==> src/rtl/req_gnt_rr_arbiter_if.sv <==
// Bundles the master-side req/data/gnt lines with the shared slave's req/data/gnt and status.
// The slave modport is the arbiter's view. The master modport is the view of the requesters and the slave model.
interface req_gnt_rr_arbiter_if #(
  parameter int N_REQ  = 4,
  parameter int DATA_W = 8
) ();
  localparam int OW = (N_REQ > 1) ? $clog2(N_REQ) : 1;

  logic [N_REQ-1:0]        req;
  logic [N_REQ*DATA_W-1:0] data;
  logic [N_REQ-1:0]        gnt;
  logic                    slv_req;
  logic [DATA_W-1:0]       slv_data;
  logic                    slv_gnt;
  logic                    busy;
  logic [OW-1:0]           owner;
  logic                    timeout;

  modport slave (
    input  req, data, slv_gnt,
    output gnt, slv_req, slv_data, busy, owner, timeout
  );

  modport master (
    output req, data, slv_gnt,
    input  gnt, slv_req, slv_data, busy, owner, timeout
  );
endinterface

==> src/rtl/req_gnt_rr_arbiter.sv <==
// Round-robin arbiter sharing one req/gnt slave among N_REQ masters, with one transfer in flight and registered outputs.
// Latency is req -> slv_req in 1 cycle and slv_gnt -> gnt in 1 cycle. An unanswered slv_req is abandoned after MAX_WAIT cycles.
module req_gnt_rr_arbiter #(
  parameter int N_REQ    = 4,
  parameter int DATA_W   = 8,
  parameter int MAX_WAIT = 15
) (
  input  logic                 clk,
  input  logic                 rst,
  req_gnt_rr_arbiter_if.slave  bus
);
  localparam int OW = (N_REQ > 1) ? $clog2(N_REQ) : 1;
  localparam int CW = (MAX_WAIT > 1) ? $clog2(MAX_WAIT) : 1;

  typedef enum logic [1:0] {IDLE, WAIT, DONE} state_t;

  state_t            state_q, state_d;
  logic [OW-1:0]     ptr_q, ptr_d;
  logic [OW-1:0]     owner_q, owner_d;
  logic [CW-1:0]     wait_cnt_q, wait_cnt_d;
  logic [DATA_W-1:0] slv_data_q, slv_data_d;
  logic              slv_req_q, slv_req_d;
  logic              timeout_q, timeout_d;
  logic [N_REQ-1:0]  gnt_q, gnt_d;

  logic              found;
  logic [OW-1:0]     win;
  logic [DATA_W-1:0] win_data;
  logic [OW-1:0]     owner_inc;
  logic              wait_expired;

  // Rotating priority search: the first requester at or after ptr wins.
  always_comb begin : pick
    int idx;
    found = 1'b0;
    win   = '0;
    idx   = 0;
    for (int i = 0; i < N_REQ; i++) begin
      idx = int'(ptr_q) + i;
      if (idx >= N_REQ) idx = idx - N_REQ;
      if (!found && bus.req[OW'(idx)]) begin
        found = 1'b1;
        win   = OW'(idx);
      end
    end
  end

  always_comb begin : pick_data
    win_data = '0;
    for (int i = 0; i < N_REQ; i++) begin
      if (win == OW'(i)) win_data = bus.data[i*DATA_W +: DATA_W];
    end
  end

  assign owner_inc    = (owner_q == OW'(N_REQ-1)) ? '0 : owner_q + OW'(1);
  assign wait_expired = (MAX_WAIT != 0) && (wait_cnt_q == CW'(MAX_WAIT-1));

  always_comb begin : fsm
    state_d    = state_q;
    ptr_d      = ptr_q;
    owner_d    = owner_q;
    wait_cnt_d = wait_cnt_q;
    slv_data_d = slv_data_q;
    slv_req_d  = slv_req_q;
    gnt_d      = '0;
    timeout_d  = 1'b0;
    unique case (state_q)
      IDLE: begin
        if (found) begin
          owner_d    = win;
          slv_data_d = win_data;
          slv_req_d  = 1'b1;
          wait_cnt_d = '0;
          state_d    = WAIT;
        end
      end
      WAIT: begin
        // An accept on the final wait cycle takes priority over the timeout.
        if (bus.slv_gnt) begin
          slv_req_d = 1'b0;
          gnt_d     = N_REQ'(1) << owner_q;
          ptr_d     = owner_inc;
          state_d   = DONE;
        end else if (wait_expired) begin
          slv_req_d = 1'b0;
          timeout_d = 1'b1;
          ptr_d     = owner_inc;
          state_d   = IDLE;
        end else begin
          wait_cnt_d = wait_cnt_q + CW'(1);
        end
      end
      DONE:    state_d = IDLE;
      default: state_d = IDLE;
    endcase
  end

  always_ff @(posedge clk or posedge rst) begin
    if (rst) begin
      state_q    <= IDLE;
      ptr_q      <= '0;
      owner_q    <= '0;
      wait_cnt_q <= '0;
      slv_data_q <= '0;
      slv_req_q  <= 1'b0;
      timeout_q  <= 1'b0;
      gnt_q      <= '0;
    end else begin
      state_q    <= state_d;
      ptr_q      <= ptr_d;
      owner_q    <= owner_d;
      wait_cnt_q <= wait_cnt_d;
      slv_data_q <= slv_data_d;
      slv_req_q  <= slv_req_d;
      timeout_q  <= timeout_d;
      gnt_q      <= gnt_d;
    end
  end

  assign bus.gnt      = gnt_q;
  assign bus.slv_req  = slv_req_q;
  assign bus.slv_data = slv_data_q;
  assign bus.owner    = owner_q;
  assign bus.busy     = (state_q != IDLE);
  assign bus.timeout  = timeout_q;
endmodule

==> src/flat_wrapper.sv <==
// flat-port wrapper written by rule: the top's interface ports become plain ports
module req_gnt_rr_arbiter_flat 
#(
  parameter int N_REQ    = 4,
  parameter int DATA_W   = 8,
  parameter int MAX_WAIT = 15
)
  (clk, rst, bus_req, bus_data, bus_slv_gnt, bus_gnt, bus_slv_req, bus_slv_data, bus_busy, bus_owner, bus_timeout);
  req_gnt_rr_arbiter_if #(.N_REQ(N_REQ), .DATA_W(DATA_W)) bus_i ();
  input  logic clk;
  input  logic rst;
  input wire logic [$bits(bus_i.req)-1:0] bus_req;
  input wire logic [$bits(bus_i.data)-1:0] bus_data;
  input wire logic [$bits(bus_i.slv_gnt)-1:0] bus_slv_gnt;
  output wire logic [$bits(bus_i.gnt)-1:0] bus_gnt;
  output wire logic [$bits(bus_i.slv_req)-1:0] bus_slv_req;
  output wire logic [$bits(bus_i.slv_data)-1:0] bus_slv_data;
  output wire logic [$bits(bus_i.busy)-1:0] bus_busy;
  output wire logic [$bits(bus_i.owner)-1:0] bus_owner;
  output wire logic [$bits(bus_i.timeout)-1:0] bus_timeout;
  assign bus_i.req = bus_req;
  assign bus_i.data = bus_data;
  assign bus_i.slv_gnt = bus_slv_gnt;
  assign bus_gnt = bus_i.gnt;
  assign bus_slv_req = bus_i.slv_req;
  assign bus_slv_data = bus_i.slv_data;
  assign bus_busy = bus_i.busy;
  assign bus_owner = bus_i.owner;
  assign bus_timeout = bus_i.timeout;
  req_gnt_rr_arbiter #(.N_REQ(N_REQ), .DATA_W(DATA_W), .MAX_WAIT(MAX_WAIT)) u_core (.clk(clk), .rst(rst), .bus(bus_i));
endmodule
==> config.mk <==
export PLATFORM = asap7
export DESIGN_NAME = req_gnt_rr_arbiter_flat
export DESIGN_NICKNAME = d
export VERILOG_FILES = /design/src/rtl/req_gnt_rr_arbiter_if.sv /design/src/rtl/req_gnt_rr_arbiter.sv /design/src/flat_wrapper.sv
export SDC_FILE = /design/constraint.sdc
export NUM_CORES = 1
export LEC_CHECK = 0
export BUFFER_PORTS_ARGS = -buffer_cell BUFx2_ASAP7_75t_R
export CAP_MARGIN = 15
export CORE_UTILIZATION = 30
export CORNER = TC
export DETAILED_ROUTE_END_ITERATION = 10
export PLACE_DENSITY = 0.57
export SYNTH_ARGS = -nofsm -noshare
export SYNTH_HDL_FRONTEND = slang
export SYNTH_SLANG_ARGS = --single-unit
==> constraint.sdc <==
# times in ps, capacitances in fF
create_clock -name clk -period 670 [get_ports clk]
set_input_delay 67 -clock clk [delete_from_list [all_inputs] [get_ports clk]]
set_output_delay 67 -clock clk [all_outputs]
set_load 5 [all_outputs]
==> results, run 1 <==
- The cell row count is 31.
- The switching power is 0.09516 mW.
- The count of final hold-check violations came to 0.
- During I/O placement, the number of pins put on the boundary was 56.
- Setup repair after global routing left no endpoint under its margin.
- The fraction of power spent switching nets is 0.4353.
- For this design the ratio of total power to cell area is 7745 mW/mm^2.
- In this run the deepest clock path goes through 2 buffers.
- The worst-path maximum fanout is 11.
- The via count of the first global-routing pass is 1745.
- The clock insertion delay at the later pin of the skew report is 49 ps.
- The finished layout holds 300 standard cells, fillers aside.
- The largest clock skew in the final design is 4.360 ps.
- Summed over all cells, the static leakage comes to 17.51 nW.
- The final setup TNS is 0 ps.
- The total grt overflow is 0.
- The placeable core area is 70.96 sq um.
- STA classifies the critical path startpoint as a flop.
- The clock share of power is 0.102.
- The max capacitance violation total is 0.
- The share of the Yosys chip area taken by registers is 0.4185.
- Counting tap cells, the placed design contains a total of 296 instances.
- In this run the clock root is driven by a BUFx2_ASAP7_75t_R.
- The number of pins with negative max-slew slack in the final report is 0.
- The critical path starts at u_core.state_q[1].
- The die area is 110.5 sq um.
- The number of clock buffers added by TritonCTS is 3.
- The synthesized-area fraction occupied by and/or/nand/nor cells is 0.1643.
- The worst setup path is captured at a flop.
- Setup violations remaining at the end of the flow were counted as 0.
- The number of hold buffers added after CTS was 0.
- The TritonCTS clock tree is done.
- The detailed-router iteration count before antenna repair is 2.
- The headroom to the max-slew limit is 0.3639.
- The fraction of final layout cells sized beyond drive strength 1 is 0.3866.
- The part of the total power dissipated in sequential elements is 0.350.
- The post-synthesis instance total is 164.
- The maximum VDD drop is 1326 uV.
- The sum of routed wire length over all layers is 475 microns.
- The flow ran to the end, and the final reports show no timing, DRC or antenna violations.
- Leaving out fill and tap cells, the most frequent cells in the layout are BUFx2_ASAP7_75t_R, INVx1_ASAP7_75t_R, DFFASRHQNx1_ASAP7_75t_R, TIEHIx1_ASAP7_75t_R.
- The layout overhead on the synthesized area is 29.84%.
- The dominant combinational cell family by area after synthesis is compound AO/OA/AOI/OAI gates.
- After detailed routing, the number of remaining DRC violations is 0.
- The most common cell after layout, fill and taps aside is BUFx2_ASAP7_75t_R.
- 0 antenna diodes ended up in the layout.
- Entering global routing, the biggest net connects 25 pins.
- In this run the horizontal extent of the chip is 10.51 microns.
- Dividing the detail-routed wire length by the instance count gives 1.583 microns.
- The routability congestion estimate from global placement is 0.5228.
- The die height is 10.51 microns.
- The sink count of the clock tree is 24.
- The first global-routing pass estimated 768 microns of wire.
- After clock tree synthesis, the setup repair step added 0 buffers.
- Of the total synthesized cell area, the portion taken by XOR and XNOR cells is 0.01476.
- The worst hold path passes through 3 cells.
- The routed layout has 1759 vias.
- The data arrival at the endpoint of the critical path is 362 ps.
- The endpoint of the worst-slack reg-to-reg timing path is u_core.bus.slv_data[0].
- The mean instance size in the synthesized netlist is 0.1326 sq um.
- For this run, the number of Yosys warnings is 1.
- The detail route stage leaves a number of antenna-violating nets equal to 0.
- Measured in cells, the most critical reg-to-reg path has a length of 4.
- The synthesized cell area is 21.74 sq um.
- Timing would allow up to 3045 MHz.
- The violation count after the first detailed-route iteration is 32.
- The detailed-route vias per instance is 5.863.
- The share of the synthesized area in compound gates (AO/OA/AOI/OAI) is 0.3065.
- CTS built an H-tree with a depth of 1.
- The final critical delay including setup and external delays is 328.4 ps.
- The startpoint of the most critical register-to-register path is u_core.state_q[1].
- Dividing the final minimum period by the clock period gives 0.4901.
- In the global route stage, overall resource usage came out at 0.05267.
- The transition time at the pin with the least slew margin is 203.6 ps.
- For this configuration, the core starts out at a cell density of 0.3064.
- The flip-flop and latch count after synthesis is 24.
- Once layout is complete, the utilization of the core stands at 0.3978.
- For hold timing, the worst endpoint is u_core.bus.timeout.
- After the last flow step, the layout net total stands at 278.
- The class of the tightest hold or removal check is input pin to flop.
- The startpoint identified for the worst hold timing path is bus_slv_gnt.
- In this run the register-to-register setup slack is 342 ps.
- Of the total synthesized cell area, the portion taken by full adders, half adders and majority gates is 0.
- Of the total power, combinational logic draws 0.548.
- The data required time at the worst endpoint is 704 ps.
- Gates resized during post-CTS repair numbered 0.
- The critical path class is flop to flop.
- In this run the tool buffered the top-level ports with 55 buffer cells.
- Internal power comes to 0.1234 mW.
- After layout, the design draws a total of 0.2186 mW.
- Clock-pin slew was measured on the worst setup and hold paths at 40 ps.
- The half-perimeter wire length after detailed placement is 384.3 microns.
- After synthesis, the netlist uses 24 different library cells.
power by group through the flow:
| stage | logic [mW] | clock network [mW] | registers [mW] |
|---|---|---|---|
| floorplan | 0.105 | 0 | 0.0726 |
| global placement | 0.121 | 0 | 0.0785 |
| detailed placement | 0.120 | 0 | 0.0781 |
| CTS | 0.121 | 0.0226 | 0.0767 |
| global route | 0.126 | 0.0233 | 0.0780 |
| finish | 0.120 | 0.0222 | 0.0766 |
flip-flops by register name, indices dropped and copies added (netlist names):
signal,flops
u_core.wait_cnt_q,4
u_core.ptr_q,2
u_core.bus.slv_data,8
u_core.state_q,2
u_core.bus.timeout,1
u_core.bus.slv_req,1
u_core.bus.gnt,4
u_core.bus.owner,2
Yosys cell counts:
master                    n  area share
OA211x2_ASAP7_75t_R      20        0.11
BUFx6f_ASAP7_75t_R        2       0.013
AOI221x1_ASAP7_75t_R      1      0.0094
TIEHIx1_ASAP7_75t_R       1      0.0020
AND3x1_ASAP7_75t_R       12       0.048
AO221x2_ASAP7_75t_R       1      0.0074
AO221x1_ASAP7_75t_R       7       0.047
OA21x2_ASAP7_75t_R        5       0.023
AO21x1_ASAP7_75t_R       20       0.080
NAND2x1_ASAP7_75t_R       8       0.032
BUFx2_ASAP7_75t_R         6       0.020
XOR2x2_ASAP7_75t_R        1      0.0074
AND4x1_ASAP7_75t_R        1      0.0047
AOI21x1_ASAP7_75t_R       1      0.0054
OR4x1_ASAP7_75t_R         3       0.014
OR3x1_ASAP7_75t_R         2      0.0080
DFFASRHQNx1_ASAP7_75t_R  24        0.42
OR3x2_ASAP7_75t_R         1      0.0047
AND2x2_ASAP7_75t_R        3       0.012
NOR2x1_ASAP7_75t_R       10       0.040
INVx1_ASAP7_75t_R        30       0.060
OA31x2_ASAP7_75t_R        1       0.010
XNOR2x2_ASAP7_75t_R       1      0.0074
OAI21x1_ASAP7_75t_R       3       0.016
worst max-delay path by stage:
stage,to,slack [ps],cells past startpoint
2_1_floorplan,u_core.bus.slv_data[0],404,7
3_3_place_gp,u_core.bus.slv_data[0],326,6
3_5_place_dp,u_core.bus.slv_data[0],320,6
4_1_cts,u_core.bus.slv_data[0],343,4
5_1_grt,u_core.bus.slv_data[0],330,4
6_report,u_core.bus.slv_data[0],342,4
metal layers:
layer	vias to the layer above	routed length, microns	global-route usage
M1	697	-	-
M2	922	185	0.1209
M3	111	213	0.09634
M4	29	49	0.01800
M5	0	27	0.02371
M6	0	0	0
M7	-	0	0
critical path, stage by stage (launching register included):
cell	delay, ps
DFFASRHQNx1_ASAP7_75t_R	90
AND3x1_ASAP7_75t_R	75
INVx1_ASAP7_75t_R	54
NOR2x1_ASAP7_75t_R	44
AO221x2_ASAP7_75t_R	46
metrics by stage:
| stage | area [sq um] | hold WS (ps) | setup WS, ps |
|---|---|---|---|
| after floorplan | 22.74 | 62.55 | 404.0 |
| after CTS | 28.23 | 36.85 | 343.3 |
| final | 28.23 | 37.76 | 341.6 |
| after global routing | 28.23 | 36.66 | 329.7 |
| after detailed placement | 27.83 | 71.44 | 319.6 |
| after global placement | 27.83 | 71.56 | 326.1 |
layout make-up:
type	instances	area, sq um
multi-input cells	101	10.56
clock buffers	4	0.3937
tie cells	24	1.050
fillers	376	42.73
repair buffers	55	4.010
well taps	62	1.808
inverters	30	1.312
flip-flops and latches	24	9.098
cells by family after synthesis:
family	Yosys count
AO/OA/AOI/OAI	59
XOR/XNOR	2
buffers and inverters	38
flip-flops	24
other	1
AND/OR/NAND/NOR	40
(Power assumes the default switching activity.)
==> run 2, diff against run 1 <==
--- a/config.mk
+++ b/config.mk
@@ -10,7 +10,7 @@
 export CORE_UTILIZATION = 30
 export CORNER = TC
 export DETAILED_ROUTE_END_ITERATION = 10
-export PLACE_DENSITY = 0.57
+export PLACE_DENSITY = 0.59
 export SYNTH_ARGS = -nofsm -noshare
 export SYNTH_HDL_FRONTEND = slang
 export SYNTH_SLANG_ARGS = --single-unit
==> constraint.sdc (replaced) <==
# times in ps, capacitances in fF
create_clock -name clk -period 300 [get_ports clk]
set_input_delay 30 -clock clk [delete_from_list [all_inputs] [get_ports clk]]
set_output_delay 30 -clock clk [all_outputs]
set_load 5 [all_outputs]
==> results, run 2 (synthesis gave the netlist of run 1 again) <==
- The routability congestion estimate from global placement is 0.5240 (+0.23%).
- The sum of routed wire length over all layers is 477 microns (+0.42%).
- The clock root buffer is BUFx2_ASAP7_75t_R.
- The footprint of the flip-flops and latches is 9.098 sq um (unchanged).
- The violation count after the first detailed-route iteration is 44 (+38%).
- The remaining antenna violation count is 0 (unchanged).
- The flip-flop count of the largest register, all copies and words added is 8 (unchanged).
- The DRC violation count after routing is 0 (unchanged).
- The largest net degree at the start of global routing is 25 (unchanged).
- The sink count of the clock tree is 24 (unchanged).
- The number of pins with negative max-slew slack in the final report is 0 (unchanged).
- The data arrival at the endpoint of the critical path is 324 ps (-38 ps).
- The run finished with clean final reports.
- The die area is 110.5 sq um (unchanged).
- The maximum number of buffers from clock root to sink is 2 (unchanged).
- The placement-stage worst setup slack came to 32.05 ps (-287.5 ps).
- The most critical setup path has its startpoint at u_core.ptr_q[1].
- The final standard cell count with taps included and fillers excluded was 304 (+1.3%).
- The number of setup violations in the final report came to 0 (unchanged).
- The startpoint identified for the worst hold timing path is bus_data[7].
- The power density over the cells is 17340 mW/mm^2 (+120%).
- The critical path in this run is classified as flop to flop.
- The cell row count is 31 (unchanged).
- The wire length per cell after detailed routing was 1.569 microns (-0.90%).
- The width of the die is 10.51 microns (unchanged).
- The detailed-route vias per instance is 5.849 (-0.25%).
- The placeable core area is 70.96 sq um (unchanged).
- The wire length of the first global-routing pass is 781 microns (+1.7%).
- The instance area after placement was 28.10 sq um (+0.94%).
- The total length of routed M4 wires was 43 microns (-12%).
- The worst register-to-register path begins at u_core.ptr_q[1].
- The post-layout worst setup margin was 24.08 ps (-317.5 ps).
- The post-layout utilization of the core is 0.4025 (+0.004726).
- The clock-pin slew reported for the worst setup and hold paths after clock tree synthesis was 41 ps (about the same).
- The total grt overflow was 0 (unchanged).
- The number of cells on the worst reg-to-reg path is 5 (+1).
- The fraction of final layout cells sized beyond drive strength 1 was 0.3967 (+0.01014).
- The via count of the first global-routing pass is 1670 (-4.3%).
- The minimum hold slack is 2.135 ps (-35.63 ps).
- The transition time at the pin with the least slew margin is 198.4 ps (-5.200 ps).
- The number of buffers created by CTS is 3 (unchanged).
- The worst setup path is captured at a flop.
- The critical path launch point type is a flop.
- The maximum VDD drop was 2743 uV (+110%).
- The clock insertion delay at the later pin of the skew report is 50 ps (about the same).
- The data required time at the worst endpoint came to 348 ps (-356 ps).
- The area used by multi-input combinational logic is 10.56 sq um (unchanged).
- The half-perimeter wire length after detailed placement is 385.1 microns (+0.21%).
- The post-route clock period utilization was 0.9197 (+0.4296).
- The power consumption came to 0.4952 mW (+130%).
- The total length of routed M3 wires was 206 microns (-3.3%).
- The final instance area came to 28.56 sq um (+1.2%).
- The most common cell after layout, fill and taps aside is BUFx2_ASAP7_75t_R.
- The count of final hold-check violations came to 0 (unchanged).
- The die height is 10.51 microns (unchanged).
- The headroom to the max-slew limit is 0.3801 (+0.01625).
- The detailed-router iteration count before antenna repair is 3 (+1).
- The largest clock skew in the final design was 5.573 ps (+1.213 ps).
- The max capacitance violation total is 0 (unchanged).
- The final setup TNS is 0 ps (unchanged).
- The leakage power total is 17.93 nW (+2.4%).
- TritonCTS built the clock tree.
- The number of placed instances with taps included is 299 (+1.0%).
- The maximum level of the CTS H-tree is 1 (unchanged).
- The maximum clock frequency was 3624 MHz (+19%).
- The number of diodes is 0 (unchanged).
- The layout overhead on the synthesized area is 31.39%.
- In the layout the commonest cells are BUFx2_ASAP7_75t_R, INVx1_ASAP7_75t_R, DFFASRHQNx1_ASAP7_75t_R, TIEHIx1_ASAP7_75t_R.
- The wire length on M2 came to 195 microns (+5.4%).
- The starting density of the core is 0.3064 (unchanged).
- The final critical delay including setup and external delays was 275.9 ps (-52.47 ps).
- The count of port buffers added during placement is 55 (unchanged).
- The number of primary I/O pins came to 56 (unchanged).
- Setup repair after global routing left no endpoint under its margin.
- The via count came to 1778 (+1.1%).
- The final net count came to 282 (+1.4%).
- The global-route total usage across every layer is 0.05410 (+0.001432).
- The worst-path maximum fanout is 16 (+5).
- The fill cell total of the finished layout is 390 (+3.7%).
- The tightest min-delay check is of the input pin to flop type.
- The worst hold path depth was 3 (unchanged).
[run 2: critical path, cell delays in order, from the launching register on]
cell and delay, ps:
DFFASRHQNx1_ASAP7_75t_R 75, BUFx3_ASAP7_75t_R 34, AO221x1_ASAP7_75t_R 37, OR3x2_ASAP7_75t_R 59, AO21x1_ASAP7_75t_R 30, AO221x2_ASAP7_75t_R 35
[run 2: final timing paths]
check	slack (ps)	end
worst max register to register	24	u_core.bus.slv_data[0]
min in group asynchronous	24	u_core.bus.slv_req
worst max-delay path	24	u_core.bus.slv_data[0]
worst min register to register	69	u_core.bus.slv_data[7]
max in group asynchronous	242	u_core.bus.slv_data[6]
worst min-delay path	2	u_core.bus.slv_data[7]
[run 2: what timing repair did]
item / in CTS / in global routing
endpoints found under the hold margin: 1 / 0
resized for setup: 0 / 0
setup buffers: 0 / 0
hold buffers: 1 / 0
[run 2: power by group]
part	switching [mW]	internal, mW	leakage, nW
Sequential	0.0325	0.134	3.98
Clock	0.0283	0.0215	0.443
Combinational	0.153	0.126	13.5
[run 2: cell type report]
class | count | share of cell area
repair buffers | 59 | 0.1521
multi-input cells | 101 | 0.3696
flip-flops and latches | 24 | 0.3185
inverters | 30 | 0.04594
clock buffers | 4 | 0.01378
well taps | 62 | 0.06330
tie cells | 24 | 0.03675
[run 2: per-layer routing]
metal / part of all wire / vias up / GRT usage
M1: - / 705 / -
M2: 0.41 / 943 / 0.1301
M3: 0.43 / 99 / 0.09493
M4: 0.090 / 31 / 0.01727
M5: 0.065 / 0 / 0.02447
M6: 0 / 0 / 0
M7: 0 / - / 0
